`src/rtl/scoreboard_pkg.sv`:
```
// Shared constants and types for the scoreboard display multiplexer.
// Holds the blank code, the sequencer state enum and the digit-count limit.
package scoreboard_pkg;

  localparam logic [3:0] BLANK_CODE = 4'hF;
  localparam int         MAX_DIGITS = 8;

  typedef enum logic {
    GUARD = 1'b0,
    SHOW  = 1'b1
  } state_t;

  // Anything outside 0..9 is sent as the blank code so the decoder goes dark.
  function automatic logic [3:0] bcd_or_blank(input logic [3:0] nib);
    return (nib > 4'd9) ? BLANK_CODE : nib;
  endfunction

endpackage

```
`src/rtl/display_mux_scheduler_digit_code_mask.sv`:
```
// Combinational selection of one shadow nibble and its blanking rules.
// Optional leading-zero suppression is enabled by defining LEADING_ZERO_BLANK_EN.
module digit_code_mask
  import scoreboard_pkg::*;
#(
  parameter int NUM_DIGITS = 4,
  parameter int IDX_W      = 2
) (
  input  logic [4*NUM_DIGITS-1:0] shadow,
  input  logic [IDX_W-1:0]        idx,
  output logic [3:0]              code
);

  logic [3:0] nib;
`ifdef LEADING_ZERO_BLANK_EN
  logic       upper_nonzero;
`endif

  // NOTE: every signal assigned in this block gets a default first, so no path leaves it unassigned and no latch is inferred.
  always_comb begin
    nib = BLANK_CODE;
    for (int i = 0; i < NUM_DIGITS; i++) begin
      if (idx == IDX_W'(i)) nib = shadow[4*i +: 4];
    end
    code = bcd_or_blank(nib);
`ifdef LEADING_ZERO_BLANK_EN
    // Digit idx is a leading zero when it and every more significant nibble are zero.
    upper_nonzero = 1'b0;
    for (int i = 0; i < NUM_DIGITS; i++) begin
      if ((IDX_W'(i) >= idx) && (shadow[4*i +: 4] != 4'd0)) upper_nonzero = 1'b1;
    end
    if ((idx != '0) && !upper_nonzero) code = BLANK_CODE;
`endif
  end

endmodule

```
`src/rtl/display_mux_scheduler.sv`:
```
// Time-multiplexes a shared BCD decoder across NUM_DIGITS digits with guard gaps.
// Define LEADING_ZERO_BLANK_EN to blank leading zero digits (timing unaffected).
module display_mux_scheduler
  import scoreboard_pkg::*;
#(
  parameter int NUM_DIGITS   = 4,
  parameter int DWELL_CYCLES = 50000,
  parameter int GUARD_CYCLES = 500
) (
  input  logic                    clk,
  input  logic                    rst,
  input  logic                    load,
  input  logic [4*NUM_DIGITS-1:0] digits_in,
  output logic [3:0]              bcd_out,
  output logic [NUM_DIGITS-1:0]   n_digit_en,
  output logic                    frame_done
);

  localparam int IDX_W   = (NUM_DIGITS > 1) ? $clog2(NUM_DIGITS) : 1;
  localparam int MAX_CNT = (DWELL_CYCLES > GUARD_CYCLES) ? DWELL_CYCLES : GUARD_CYCLES;
  localparam int CNT_W   = (MAX_CNT > 1) ? $clog2(MAX_CNT) : 1;

  localparam logic [CNT_W-1:0] DWELL_LAST = CNT_W'(DWELL_CYCLES - 1);
  localparam logic [CNT_W-1:0] GUARD_LAST = CNT_W'(GUARD_CYCLES - 1);
  localparam logic [IDX_W-1:0] IDX_LAST   = IDX_W'(NUM_DIGITS - 1);

  if ((NUM_DIGITS < 2) || (NUM_DIGITS > MAX_DIGITS)) begin : g_bad_num_digits
    $error("display_mux_scheduler: NUM_DIGITS out of range");
  end

  state_t                  state, state_d;
  logic [IDX_W-1:0]        idx, idx_d;
  logic [CNT_W-1:0]        cnt, cnt_d;
  logic [4*NUM_DIGITS-1:0] shadow;
  logic [4*NUM_DIGITS-1:0] pending;
  logic                    pending_valid;

  logic                    frame_end;
  logic [3:0]              code_d;
  logic [3:0]              bcd_d;
  logic [NUM_DIGITS-1:0]   n_en_d;
  logic                    frame_done_d;

  always_comb begin
    state_d = state;
    idx_d   = idx;
    cnt_d   = cnt + 1'b1;
    case (state)
      GUARD: begin
        if (cnt == GUARD_LAST) begin
          state_d = SHOW;
          cnt_d   = '0;
        end
      end
      SHOW: begin
        if (cnt == DWELL_LAST) begin
          state_d = GUARD;
          cnt_d   = '0;
          idx_d   = (idx == IDX_LAST) ? '0 : idx + 1'b1;
        end
      end
      default: begin
        state_d = GUARD;
        cnt_d   = '0;
      end
    endcase
  end

  assign frame_end = (state == SHOW) && (cnt == DWELL_LAST) && (idx == IDX_LAST);

  // Outputs are computed from the next state so they register on the transition edge.
  digit_code_mask #(
    .NUM_DIGITS (NUM_DIGITS),
    .IDX_W      (IDX_W)
  ) u_code_mask (
    .shadow (shadow),
    .idx    (idx_d),
    .code   (code_d)
  );

  always_comb begin
    bcd_d        = BLANK_CODE;
    n_en_d       = '1;
    frame_done_d = 1'b0;
    if (state_d == SHOW) begin
      bcd_d = code_d;
      for (int i = 0; i < NUM_DIGITS; i++) begin
        if (idx_d == IDX_W'(i)) n_en_d[i] = 1'b0;
      end
      frame_done_d = (idx_d == IDX_LAST) && (cnt_d == DWELL_LAST);
    end
  end

  // NOTE: sequential state uses non-blocking assignments so every flop samples pre-edge values.
  always_ff @(posedge clk) begin
    if (rst) begin
      state         <= GUARD;
      idx           <= '0;
      cnt           <= '0;
      shadow        <= {NUM_DIGITS{BLANK_CODE}};
      pending_valid <= 1'b0;
      bcd_out       <= BLANK_CODE;
      n_digit_en    <= '1;
      frame_done    <= 1'b0;
    end else begin
      state      <= state_d;
      idx        <= idx_d;
      cnt        <= cnt_d;
      bcd_out    <= bcd_d;
      n_digit_en <= n_en_d;
      frame_done <= frame_done_d;
      if (frame_end) begin
        // A load coinciding with the boundary bypasses pending and lands directly.
        if (load) begin
          shadow <= digits_in;
        end else if (pending_valid) begin
          shadow <= pending;
        end
        pending_valid <= 1'b0;
      end else if (load) begin
        pending_valid <= 1'b1;
      end
    end
  end

  // NOTE: the pending data register has no reset; pending_valid alone qualifies its contents.
  always_ff @(posedge clk) begin
    if (load) pending <= digits_in;
  end

endmodule
```
`config.mk`:
```
export PLATFORM = ihp-sg13g2
export DESIGN_NAME = display_mux_scheduler
export DESIGN_NICKNAME = d
export VERILOG_FILES = /design/src/rtl/scoreboard_pkg.sv /design/src/rtl/display_mux_scheduler_digit_code_mask.sv /design/src/rtl/display_mux_scheduler.sv
export SDC_FILE = /design/constraint.sdc
export NUM_CORES = 1
export LEC_CHECK = 0
export ABC_AREA = 1
export BUFFER_PORTS_ARGS = -buffer_cell sg13g2_buf_2
export CORE_MARGIN = 20
export CORE_UTILIZATION = 63
export DETAILED_ROUTE_END_ITERATION = 16
export PLACE_DENSITY = 0.95
export SLEW_MARGIN = 20
export SYNTH_ARGS = -nofsm -noshare
export SYNTH_HDL_FRONTEND = slang
export SYNTH_SLANG_ARGS = --single-unit
```
`constraint.sdc`:
```
create_clock -name clk -period 3.4 [get_ports clk]
set_input_delay 0.17 -clock clk [delete_from_list [all_inputs] [get_ports clk]]
set_output_delay 0.17 -clock clk [all_outputs]
set_load 0.005 [all_outputs]
```
=== Word-level counts from Yosys, hierarchy flattened ===
Index checks and enable logic that the tools add are counted.

* Reduce and logical (&&, ||, !) cells: 9
* Add/subtract/negate cells: 2
* Bitwise gates (word level): 2
* Equality and inequality tests: 7
* Multipliers: 0
* Multiplexer cells: 19
* Shift operators: 0
* Div/mod/pow operators: 0
* Magnitude comparators: 1

{| class="wikitable"
|+ Operator list
! cell !! count
|-
| $mux 16 || 4
|-
| $eq 16x16->1 const B || 2
|-
| $pmux 16 s2 || 1
|-
| $add 16x1->16 const B || 1
|-
| $eq 16x9->1 const B || 1
|-
| $mux 4 || 4
|-
| $eq 2x2->1 const B || 3
|-
| $mux 1 || 6
|-
| $mux 2 || 3
|-
| $gt 4x4->1 const B || 1
|-
| $reduce_or 2->1 || 2
|-
| $logic_and 1x1->1 || 3
|-
| $reduce_or 3->1 || 1
|-
| $add 2x1->2 const B || 1
|-
| $eq 2x1->1 const B || 1
|-
| $logic_not 2->1 || 1
|-
| $not 1->1 || 2
|-
| $pmux 1 s2 || 1
|-
| $reduce_and 2->1 || 1
|-
| $reduce_bool 2->1 || 1
|}

* Bits of input ports: 19
* Bits in latches: 0
* Output and inout port bits: 9
* Word-level logic and storage cells: 49
* Memories: 0
* Bits in registers: 61
* Memory bits (read-only): 0
* RAM bits: 0

=== Longest topological paths before layout ===
Gate-level depths: netlist of the first run.

* Word-level depth: 11
* Mapped depth: 16
* Gate-level depth less buffers: 16

=== Hierarchy ===
From an unflattened synthesis of the first run, not the netlist that was laid out.

* Cell total of the unflattened synthesis: 308
* Area total of the unflattened synthesis: 5229.1 um^2

{| class="wikitable"
|+ By module, submodules not included
! module !! times used !! area an instance (um^2) !! cells each !! sequential area each (um^2)
|-
| display_mux_scheduler || 1 || 4831.7 || 267 || 2988.3
|-
| digit_code_mask || 1 || 397.3 || 41 || 0.0
|}

=== Least setup slack after synthesis of the first run ===
Ideal clock, no wire load.

* Path kind: register to register
* Start point: register cnt[0]
* End point: register frame_done
* Required time: 3.278 ns
* Cell stages (with the launch flop): 14
* Setup slack: 2.007 ns
* Setup time: 0.122 ns
* Arrival time: 1.272 ns
* Buffers on the path: 0
* Period minus slack after synthesis: 1.393 ns
* Path through: dfrbpq_1 -> nand2_2 -> nor2_2 -> nand2_2 -> nor2_2 -> nand3_1 -> nor2_2 -> nand2_2 -> nor2_2 -> nand3_1 -> nor2_2 -> xnor2_1 -> nand2_2 -> nor2_1

* Cells in the longest elaborated chain, start to end: 5
* Elaborated cells between the ends (all ways): 16
* Classes of those cells: add/sub (1); eq/ne (4); mux (8); bitwise (1); reduce/logical (2)

{| class="wikitable"
|+ RTL lines
! element !! line !! source
|-
| start: declaration || display_mux_scheduler.sv:33 || <nowiki>logic [CNT_W-1:0] cnt, cnt_d;</nowiki>
|-
| start signal: assignment || display_mux_scheduler.sv:108 || <nowiki>cnt <= cnt_d;</nowiki>
|-
| $add 16x1->16 (tied with other cells) || display_mux_scheduler.sv:47 || <nowiki>cnt_d = cnt + 1'b1;</nowiki>
|-
| $mux 16 (tied with other cells) || display_mux_scheduler.sv:56 || <nowiki>if (cnt == DWELL_LAST) begin</nowiki>
|-
| $pmux 16 s2 (tied with other cells) || display_mux_scheduler.sv:48 || <nowiki>case (state)</nowiki>
|-
| $eq 16x16->1 (tied with other cells) || display_mux_scheduler.sv:90 || <nowiki>frame_done_d = (idx_d == IDX_LAST) && (cnt_d == DWELL_LAST);</nowiki>
|-
| $logic_and 1x1->1 / $reduce_or 2->1 (equally long branches) || n/a ||
|-
| end signal: assignment || display_mux_scheduler.sv:111 || <nowiki>frame_done <= frame_done_d;</nowiki>
|-
| end: declaration || display_mux_scheduler.sv:16 || <nowiki>output logic frame_done</nowiki>
|}

Several ways; a longest one is shown, not always the timed one.
A chain may end at the register's enable or synchronous reset.

=== Worst setup path in the final report of the first run ===
* Start point: register cnt[10]
* End point: register bcd_out[2]

* Cells in the longest elaborated chain, start to end: 10
* Elaborated cells between the ends (all ways): 18
* Classes of those cells: order compare (1); eq/ne (5); mux (9); bitwise (1); reduce/logical (2)

{| class="wikitable"
|+ RTL lines
! element !! line !! source
|-
| $eq 16x16->1 || display_mux_scheduler.sv:56 ||
|-
| $mux 2 || display_mux_scheduler.sv:56 ||
|-
| $mux 2 || display_mux_scheduler.sv:48 ||
|-
| $logic_not 2->1 || display_mux_scheduler_digit_code_mask.sv:23 || <nowiki>if (idx == IDX_W'(i)) nib = shadow[4*i +: 4];</nowiki>
|-
| $mux 4 (4 in a row) || display_mux_scheduler_digit_code_mask.sv:23 ||
|-
| $gt 4x4->1 || scoreboard_pkg.sv:15 || <nowiki>return (nib > 4'd9) ? BLANK_CODE : nib;</nowiki>
|-
| $reduce_or 3->1 (no source line) || n/a ||
|-
| end signal: assignment || display_mux_scheduler.sv:102 || <nowiki>bcd_out <= BLANK_CODE;</nowiki>
|-
| end signal: assignment || display_mux_scheduler.sv:109 || <nowiki>bcd_out <= bcd_d;</nowiki>
|-
| end: declaration || display_mux_scheduler.sv:14 || <nowiki>output logic [3:0] bcd_out,</nowiki>
|}

Several ways; a longest one is shown, not always the timed one.

==> impl_results.md, run 1 <==
- Hold EP: cnt[15]
- Die Height: 130.8 um
- Synth top area share: 57.51%
- R2R Setup Slk: 1.67 ns
- FF+latch count, synth: 61
- Most frequent cells in the layout: nand2_1 (68), dfrbpq_1 (61), tiehi (61)
- Endpoints failing setup: 0
- Syn. warnings: 1
- FILL cells: 293
- Drt first pass iters: 5
- Register Area: 2988 um^2
- Hold Path Stages: 2
- Effective utilization at floorplan: 66.23%
- Clock Path Buffers: 2
- TritonCTS clock tree: built
- Clock Power Share: 35.4%
- Critical Path AT: 1.93 ns
- Switch Pwr: 0.0002229 W
- CTS sink count: 61
- WL final: 8674 um
- Slew Viols, Final: 0
- Sw frac: 14.40%
- Internal Power: 0.001325 W
- Clk_skew: 0.004409 ns
- Setup TNS: 0 ns
- Hold buffer count at CTS: 0
- Row Count: 23
- Max_slew headroom: 91.49%
- Pin count of the biggest net entering global routing: 17
- Post-layout min period: 1.729 ns
- Violation count after the first detailed-routing iteration: 195
- Most common cell after layout, fill and taps aside: nand2_1
- Avg Cell Area, Syn: 16.60 um^2
- DR vias/cell: 5.545
- WL/cell: 20.46 um
- Clock latency on the worst-skew pair: 0.33 ns
- FF-to-FF End: bcd_out[2]
- Htree depth: 4
- GRT Metal2 Usage: 21.39%
- R2R cell count: 14
- Final Hold Fails: 0
- GR Util Metal3: 9.941%
- P&R area growth vs syn: 21.44%
- Die Wd: 130.8 um
- Place WS: 1.731 ns
- GRT busiest layer: Metal2
- Fin crit share: 50.85%
- PortBufs: 27
- Power Density: 245.3 nW/um^2
- Failing checks: fanout limit
- RSZ-0062 raised after global routing: false
- Post-synthesis cell area: 5196 um^2
- Max-cap violation count: 0
- Area of the multi-input gates: 1990 um^2
- # diodes: 0
- Hold_sp: rst
- Crit end category: register
- Seq pwr share: 61.7%
- Clock buffer count from CTS: 17
- Remaining global-route overflow: 0
- Gate power share: 2.8%
- Post-route ant nets: 0
- Vias in the first global route: 2275
- Worst Path Max Fanout: 4
- Sequential cell area fraction in the yosys report: 57.51%
- Net count, final: 442
- Worst R2R Start: cnt[10]
- Well Taps: 0
- Slew @ Worst Pin: 0.2135 ns
- Drt drc: 0
- Leak Pwr: 139.4 nW
- Vias: 2351
- Post-CTS resize count: 0
- GPL Wtd Cong: 0.5051
- Worst EP required: 3.60 ns
- Synthesized netlist cell count: 313
- Startpoint types: register
- Unique cell type count in the Yosys netlist: 23
- Worst Setup SP: cnt[10]
- Leading area contributor after synthesis: dfrbpq_1
- Clock transition at the registers of the reported paths: 0.03 ns
- Setup ws final: 1.671 ns
- Status: complete, but fails checks
- Share of layout cells above drive strength 1: 13.44%
- Worst hold path type: in2reg
- Global-route wire length before repair: 14030 um
- Antenna violations before repair: 0
- Critical path class: reg2reg
- Die Area: 17110 um^2
- Synth top area cells: dfrbpq_1 (58%), nand2_1 (9.5%), mux2_1 (5.6%)
- Ports: 28
- VDD IR max: 2.035 mV
- Core footprint: 7845 um^2
- Fmax: 578.4 MHz
- Max-fanout violation count: 1
- Metal4 usage in global routing: 0.05485%
- GRT Total Usage: 7.461%
- Setup Buffers After CTS: 0
- CTS Root Buffer Type: buf_4
- DP HPWL: 6607 um
-- critical path, cell delays in order (launching register included) --
cell and delay (ns):
dfrbpq_1 0.20, nor2_1 0.08, nand2_1 0.11, nor2_1 0.15, nand3_1 0.16, nor2_1 0.13
nor2_1 0.09, nor2_1 0.14, nand2_1 0.15, nor2_1 0.09, nor2_1 0.05, nand2_1 0.06
nand2_1 0.08, nand2_2 0.05, nand3_1 0.07
-- power by group through the flow --
stage / logic [W] / registers, W / clock network, W
finish: 0.0000441 / 0.000955 / 0.000549
global route: 0.0000496 / 0.000955 / 0.000588
CTS: 0.0000425 / 0.000955 / 0.000557
detailed placement: 0.0000416 / 0.000962 / 0
global placement: 0.0000401 / 0.000962 / 0
floorplan: 0.0000288 / 0.000961 / 0
-- registers in the layout (all words and copies together), names as in the netlist --
name           count
bcd_out            4
cnt               16
frame_done         1
idx                2
n_digit_en         4
pending           16
pending_valid      1
shadow            16
state              1
-- how the worst max path moves through the flow --
| stage | endpoint | depth (start not counted) | slack [ns] |
|---|---|---|---|
| 3_5_place_dp | bcd_out[2] | 14 | 1.73 |
| 5_1_grt | bcd_out[2] | 16 | 1.50 |
| 6_report | bcd_out[2] | 14 | 1.67 |
| 3_3_place_gp | bcd_out[2] | 13 | 1.85 |
| 2_1_floorplan | frame_done | 13 | 2.01 |
| 4_1_cts | bcd_out[2] | 14 | 1.70 |
-- routing by layer --
layer	wire length, um	vias to the layer above
Metal1	-	1222
Metal2	4669	1009
Metal3	3337	120
Metal4	667	0
Metal5	0	-
-- synthesized netlist by cell type --
master    number
nand3_1       31
nor2b_1        4
a21o_1         1
nor2_2         6
dfrbpq_1      61
o21ai_1        3
nor4_1         3
buf_1          4
a21oi_1        4
a22oi_1        2
mux2_1        16
nand2_2        6
buf_2          2
nand2b_1       9
nor3_2         1
nor2_1        35
xnor2_1        6
nand2_1       68
tiehi          1
inv_1         30
nor3_1        13
nand4_1        4
and2_1         3
-- stage by stage --
stage	total power, W	util [%]	cells	cell area [um^2]	hold slack (ns)
finish	0.001548	80.43	424	6310	0.02279
global route	0.001593	80.43	424	6310	0.01197
CTS	0.001555	80.43	424	6310	0.01906
detailed placement	0.001004	75.23	404	5902	0.2907
global placement	0.001002	75.23	404	5902	0.2837
floorplan	0.0009896	-	373	5632	0.2287
-- kinds of logic after synthesis --
| family | count (synthesis) | share of synthesized area (%) |
|---|---|---|
| AO/OA/AOI/OAI | 10 | 1.884 |
| XOR/XNOR | 6 | 1.676 |
| buffers and inverters | 36 | 4.050 |
| flip-flops | 61 | 57.51 |
| multiplexers | 16 | 5.587 |
| other | 1 | 0.1397 |
| AND/OR/NAND/NOR | 183 | 29.16 |
-- area by class of cell --
type,instances,share of cell area (%)
Multi-Input combinational cell,215,31.54
Timing Repair Buffer,37,5.032
Tie cell,61,7.016
Inverter,30,2.588
Clock inverter,3,0.2588
Sequential cell,61,47.35
Clock buffer,17,6.210
Note: power is estimated with default switching activity, not from simulation.
==> inputs of run 2 (changes only) <==
--- a/config.mk
+++ b/config.mk
@@ -8,9 +8,9 @@
 export ABC_AREA = 1
 export BUFFER_PORTS_ARGS = -buffer_cell sg13g2_buf_2
 export CORE_MARGIN = 20
-export CORE_UTILIZATION = 63
+export CORE_UTILIZATION = 58
 export DETAILED_ROUTE_END_ITERATION = 16
-export PLACE_DENSITY = 0.95
+export PLACE_DENSITY = 0.93
 export SLEW_MARGIN = 20
 export SYNTH_ARGS = -nofsm -noshare
 export SYNTH_HDL_FRONTEND = slang
==> constraint.sdc (replaced) <==
create_clock -name clk -period 1.6 [get_ports clk]
set_input_delay 0.08 -clock clk [delete_from_list [all_inputs] [get_ports clk]]
set_output_delay 0.08 -clock clk [all_outputs]
set_load 0.005 [all_outputs]
==> run 2 against run 1 <==
  * The flow finishes with violations (fanout limit, setup timing)
  * Critical path type unchanged
  * Via count up 17%
  * Die area up 5.9%
  * Worst setup slack worse by 1.8 ns
  * Core utilization up 0.92 points
  * Global-route usage up 0.56 points
  * First-iteration DRC count up 17%
  * Non-clock buffer count up 50
==> impl_results.md, run 2 (same netlist as run 1, synthesis figures left out) <==
- Status: complete, but fails checks
- Failing checks: fanout limit, setup timing
- Die Height: 134.7 um (+2.9%)
- Net count, final: 492 (+11%)
- VDD IR max: 5.325 mV (+160%)
- Critical Path AT: 1.93 ns (about the same)
- Clock Path Buffers: 2 (unchanged)
- R2R cell count: 14 (unchanged)
- Violation count after the first detailed-routing iteration: 229 (+17%)
- PortBufs: 27 (unchanged)
- Most frequent cells in the layout: tiehi (61), nand2_1 (58), dfrbpq_1 (53)
- Htree depth: 4 (unchanged)
- Final Core Density: 81.36% (+0.92 points)
- Final Hold Fails: 0 (unchanged)
- Pin count of the biggest net entering global routing: 17 (unchanged)
- Endpoints failing setup: 4 (+4)
- Setup ws final: -0.1336 ns (-1.805 ns)
- Regs by FF count: cnt: 16 flops, pending: 16 flops, shadow: 16 flops
- Die Area: 18130 um^2 (+5.9%)
- Metal4 usage in global routing: 0.5551% (+0.50 points)
- Most common cell after layout, fill and taps aside: tiehi
- Worst hold path type: in2reg
- Vias: 2757 (+17%)
- Global-route wire length before repair: 15790 um (+13%)
- Max-cap violation count: 0 (unchanged)
- Worst EP required: 1.79 ns (-1.81 ns)
- Row Count: 24 (+4.3%)
- Power Total: 0.003355 W (+120%)
- CTS Root Buffer Type: buf_4
- Cell Count, Final, Fillers Out: 474 (+12%)
- Inst Count DP: 407 (+0.74%)
- Crit path capture: bcd_out[0]
- Worst Setup SP: cnt[7]
- WL final: 11620 um (+34%)
- FILL cells: 291 (-0.68%)
- RSZ-0062 raised after global routing: true
- DP HPWL: 6609 um (about the same)
- Clock transition at the registers of the reported paths: 0.03 ns (about the same)
- Fmax: 576.8 MHz (-0.27%)
- R2R Setup Slk: -0.13 ns (-1.80 ns)
- CTS sink count: 61 (unchanged)
- Critical path class: reg2reg
- Drt drc: 0 (unchanged)
- Place WS: -0.04312 ns (-1.775 ns)
- Slew @ Worst Pin: 0.2152 ns (+0.001751 ns)
- Die Wd: 134.7 um (+2.9%)
- Slew Viols, Final: 0 (unchanged)
- FF-to-FF End: bcd_out[0]
- Crit end category: register
- Post-route cell area: 6944 um^2 (+10%)
- Well Taps: 0 (unchanged)
- Power Density: 483.2 nW/um^2 (+97%)
- GRT Total Usage: 8.019% (+0.56 points)
- Max-fanout violation count: 1 (unchanged)
- Clock latency on the worst-skew pair: 0.33 ns (about the same)
- GRT Metal2 Usage: 23.74% (+2.3 points)
- Post-layout min period: 1.734 ns (+0.004658 ns)
- Max_slew headroom: 91.42% (about the same)
- Post-route ant nets: 0 (unchanged)
- Worst Path Max Fanout: 6 (+2)
- TritonCTS clock tree: built
- Leak Pwr: 158.1 nW (+13%)
- Core footprint: 8535 um^2 (+8.8%)
- Post-DP Area: 5924 um^2 (+0.37%)
- GRT busiest layer: Metal2
- GR Util Metal3: 9.720% (-0.22 points)
- Antenna violations before repair: 0 (unchanged)
- WL/cell: 24.52 um (+20%)
- Remaining global-route overflow: 0 (unchanged)
- Fin crit share: 108.4% (+58 points)
- Startpoint types: register
- DR vias/cell: 5.816 (+4.9%)
- Ports: 28 (unchanged)
- P&R area growth vs syn: 33.62%
- Drt first pass iters: 4 (-1)
- Share of layout cells above drive strength 1: 19.62% (+6.2 points)
- Clock buffer count from CTS: 17 (unchanged)
- # diodes: 0 (unchanged)
- Clk_skew: 0.003522 ns (-0.0008866 ns)
- Vias in the first global route: 2436 (+7.1%)
- Effective utilization at floorplan: 60.88% (-5.4 points)
- Worst R2R Start: cnt[7]
- GPL Wtd Cong: 0.4905 (-2.9%)
==> run 2: area by class of cell <==
type	instances	area (um^2)	area share, %
tie cells	61	442.7	6.376
clock inverters	3	16.33	0.2352
clock buffers	17	391.9	5.644
repair buffers	87	847.3	12.20
inverters	30	168.7	2.430
flip-flops and latches	61	3003	43.25
multi-input cells	215	2074	29.87
==> run 2: routing by layer <==
layer   routed length [um]  vias to the layer above
Metal4                1288                        2
Metal2                6555                     1218
Metal1                   -                     1315
Metal3                3776                      222
Metal5                   3                        -
==> run 2: worst min path at each step <==
stage | depth (start not counted) | slack [ns] | from | end
after CTS | 2 | 0.05 | load | pending[11]
after detailed placement | 2 | 0.29 | digits_in[9] | pending[9]
after floorplan | 1 | 0.14 | rst | cnt[14]
after global placement | 1 | 0.29 | cnt[0] | cnt[0]
final | 2 | 0.07 | load | pending[7]
after global routing | 2 | 0.04 | load | pending[7]
==> run 2: power breakdown <==
part | switching, W | total, W | internal, W
logic | 0.0000644 | 0.000129 | 0.0000643
registers | 0.0000114 | 0.00203 | 0.00202
clock network | 0.000438 | 0.00120 | 0.000757
total | 0.000514 | 0.00336 | 0.00284
==> run 2: critical path, cell delays in order (launching register included) <==
cell	delay (ns)
dfrbpq_2	0.21
inv_1	0.06
nand2_1	0.08
nor2_1	0.08
nand2_1	0.11
nor3_2	0.18
nand3_1	0.17
nand2_2	0.08
nand2_2	0.09
nor2_2	0.15
nand2b_1	0.11
o21ai_1	0.08
nor2_1	0.08
nand2_2	0.06
nand3_1	0.08
==> run 2: repair_timing <==
item                                    in CTS  in global routing
setup buffers                                8                 22
gates resized for setup                      7                 28
endpoints found under the setup margin       5                 23
hold endpoints to repair                    17                  0
cloned                                       0                  0
pin swaps                                    3                 19
hold buffers                                17                  0
==> run 2: through the flow <==
stage / setup TNS [ns] / hold WS, ns
detailed placement: -0.1101 / 0.2889
floorplan: 0 / 0.1387
global placement: 0 / 0.2858
global route: -1.321 / 0.04308
CTS: 0 / 0.04628
finish: -0.4204 / 0.06666
==> inputs of run 3 (changes only) <==
--- a/config.mk
+++ b/config.mk
@@ -7,8 +7,10 @@
 export LEC_CHECK = 0
 export ABC_AREA = 1
 export BUFFER_PORTS_ARGS = -buffer_cell sg13g2_buf_2
+export CELL_PAD_IN_SITES_DETAIL_PLACEMENT = 1
+export CELL_PAD_IN_SITES_GLOBAL_PLACEMENT = 1
 export CORE_MARGIN = 20
-export CORE_UTILIZATION = 58
+export CORE_UTILIZATION = 47
 export DETAILED_ROUTE_END_ITERATION = 16
 export PLACE_DENSITY = 0.93
 export SLEW_MARGIN = 20
==> run 3 against run 2 <==
  * Non-clock buffer count grew 1
  * Flip-flop and latch count unchanged
  * The run still ends with fanout limit, setup timing unresolved
  * Final cell count increased by 0.21%
  * First-iteration DRC count grew 33%
  * Largest power group unchanged
  * Register-to-register slack barely moved
  * Worst hold slack worse by 0.016 ns
  * Cell area increased by 0.10%
  * Global-route usage shrank 0.21 points
  * Worst setup slack better by 0.014 ns
  * Clock skew grew 0.0031 ns
==> impl_results.md, run 3 (same netlist as run 1, synthesis figures left out) <==
- RSZ-0062 raised after global routing: true
- Leak Pwr: 222.0 nW (+40%)
- Remaining global-route overflow: 0 (unchanged)
- Vias: 2821 (+2.3%)
- Fin crit share: 107.5% (-0.86 points)
- Core footprint: 10680 um^2 (+25%)
- Gate power share: 4.1% (+0.3 points)
- Worst hold path type: in2reg
- Final Hold Fails: 0 (unchanged)
- Clk_skew: 0.006657 ns (+0.003135 ns)
- Startpoint types: register
- Drt drc: 0 (unchanged)
- Sw frac: 16.85% (+1.5 points)
- Post-layout min period: 1.720 ns (-0.01370 ns)
- Clock transition at the registers of the reported paths: 0.03 ns (about the same)
- Well Taps: 0 (unchanged)
- Htree depth: 4 (unchanged)
- CTS sink count: 61 (unchanged)
- Failing checks: fanout limit, setup timing
- Fmax: 581.4 MHz (+0.80%)
- Endpoints failing setup: 13 (+9)
- FF-to-FF End: bcd_out[1]
- Crit path largest cell delay: 0.20 ns (about the same)
- Slew @ Worst Pin: 0.2446 ns (+0.02937 ns)
- Violation count after the first detailed-routing iteration: 304 (+33%)
- Worst EP required: 1.81 ns (+0.02 ns)
- Max-fanout violation count: 1 (unchanged)
- DP HPWL: 7315 um (+11%)
- Max_slew headroom: 90.25% (-1.2 points)
- Max-cap violation count: 0 (unchanged)
- Hold_sp: load
- Drt first pass iters: 4 (unchanged)
- Regs by FF count: cnt: 16 flops, pending: 16 flops, shadow: 16 flops
- Cell Count, Final, Fillers Out: 475 (+0.21%)
- CTS Root Buffer Type: buf_4
- Die Wd: 145.2 um (+7.8%)
- Seq pwr share: 59.5% (-1.0 points)
- GPL Wtd Cong: 0.4927 (+0.45%)
- Effective utilization at floorplan: 48.66% (-12 points)
- Clock Power Share: 36.3% (+0.7 points)
- Die Area: 21070 um^2 (+16%)
- TritonCTS clock tree: built
- Die Height: 145.2 um (+7.8%)
- Crit end category: register
- Most frequent cells in the layout: tiehi (61), nand2_1 (58), dfrbpq_1 (55)
- Place WS: -0.05883 ns (-0.01571 ns)
- WL/cell: 30.67 um (+25%)
- Internal Power: 0.002842 W (about the same)
- Global-route wire length before repair: 18040 um (+14%)
- VDD IR max: 7.540 mV (+42%)
- PortBufs: 27 (unchanged)
- Antenna violations before repair: 0 (unchanged)
- Power Density: 491.8 nW/um^2 (+1.8%)
- P&R area growth vs syn: 33.76%
- # diodes: 0 (unchanged)
- Vias in the first global route: 2670 (+9.6%)
- Hold Path Stages: 2 (unchanged)
- CP dominant cell by count: nand2_2
- Crit-path cells: nor2_1 > nand2_2 > nor2_1 > nand3_1 > buf_1 > nor2_2 > nor2_2 > inv_1 > nand2_2 > nand2b_1 > nand2_1 > nand2_1 > nand2_2 > nand2_1 > nand2_2 > nand3_1
- CP max-delay cell: dfrbpq_1
- Ports: 28 (unchanged)
- Switch Pwr: 0.0005759 W (+12%)
- Status: complete, but fails checks
- Critical path buffers and inverters: 2 (+1)
- R2R Setup Slk: -0.12 ns (about the same)
- Critical path class: reg2reg
- Worst Path Max Fanout: 6 (unchanged)
- Slew Viols, Final: 0 (unchanged)
- Clock buffer count from CTS: 17 (unchanged)
- R2R cell count: 16 (+2)
- Worst R2R Start: cnt[13]
- Share of layout cells above drive strength 1: 19.37% (-0.25 points)
- GRT Total Usage: 7.807% (-0.21 points)
- Row Count: 27 (+13%)
- Number of cells on the critical path: 16 (+2)
- Critical Path AT: 1.93 ns (about the same)
- CP top delay family: simple AND/OR/NAND/NOR gates
- Inst Count DP: 412 (+1.2%)
- Hold EP: pending[9]
- WL final: 14570 um (+25%)
- Final Core Density: 65.09% (-16 points)
- Clock Path Buffers: 2 (unchanged)
- Most common cell after layout, fill and taps aside: tiehi
- Clock latency on the worst-skew pair: 0.34 ns (about the same)
- Pin count of the biggest net entering global routing: 17 (unchanged)
- Setup ws final: -0.1199 ns (+0.01370 ns)
- Net count, final: 493 (+0.20%)
- DR vias/cell: 5.939 (+2.1%)
- Post-route ant nets: 0 (unchanged)
==> run 3: cell types whose count changed in the layout (fill, tap and decap cells not counted) <==
cell      change
nor2_2        +1
buf_2         +1
nor2_1        -1
dfrbpq_1      +2
buf_4         -1
buf_1         +1
nor3_1        -1
dfrbpq_2      -2
nor3_2        +1
inv_1         +1
inv_2         -1
==> run 3: timing repair <==
item                                    4_1_cts  5_1_grt
endpoints found under the hold margin        19        0
setup buffers                                 7       20
hold buffers                                 17        0
endpoints found under the setup margin        6       23
pin swaps                                     5       20
gates resized for setup                       1       34
==> run 3: layer usage <==
metal / wire [um] / track usage [%] / vias up
Metal2: 8425 / 22.52 / 1366
Metal3: 5017 / 10.07 / 129
Metal1: - / - / 1324
Metal5: 12 / 0 / -
Metal4: 1112 / 0.2624 / 2
==> run 3: cell type report <==
cell class | instances | area [um^2]
Clock buffer | 17 | 391.9
Clock inverter | 3 | 16.33
Inverter | 30 | 166.9
Tie cell | 61 | 442.7
Fill cell | 692 | 3729
Multi-Input combinational cell | 215 | 2085
Sequential cell | 61 | 2999
Timing Repair Buffer | 88 | 849.1
==> run 3: worst max-delay path by stage <==
| stage | from | end |
|---|---|---|
| 5_1_grt | cnt[0] | frame_done |
| 6_report | cnt[13] | bcd_out[1] |
| 4_1_cts | cnt[4] | bcd_out[1] |
| 2_1_floorplan | cnt[0] | frame_done |
| 3_5_place_dp | cnt[0] | frame_done |
| 3_3_place_gp | cnt[0] | bcd_out[0] |
==> run 3: worst register-to-register path: cells and delay by family (launching register included) <==
| kind | cells | stage delay (ns) |
|---|---|---|
| simple gates | 14 | 1.20 |
| flops | 1 | 0.20 |
| buf+inv | 2 | 0.20 |
==> run 3: per-stage QoR <==
| stage | hold slack [ns] | power (W) | area (um^2) | setup TNS [ns] |
|---|---|---|---|---|
| finish | 0.05021 | 0.003418 | 6951 | -0.7204 |
| global route | 0.03689 | 0.003499 | 6951 | -2.665 |
| CTS | 0.03522 | 0.003354 | 6699 | -0.1948 |
| detailed placement | 0.2778 | 0.002136 | 5960 | -0.1533 |
| global placement | 0.2728 | 0.002131 | 5960 | 0 |
| floorplan | 0.1387 | 0.002103 | 5632 | 0 |
==> run 3: power by group through the flow <==
stage	clock network (W)	registers, W	logic [W]
floorplan	0	0.00204	0.0000612
global placement	0	0.00204	0.0000877
detailed placement	0	0.00205	0.0000908
CTS	0.00121	0.00203	0.000118
global route	0.00131	0.00204	0.000152
finish	0.00124	0.00204	0.000141
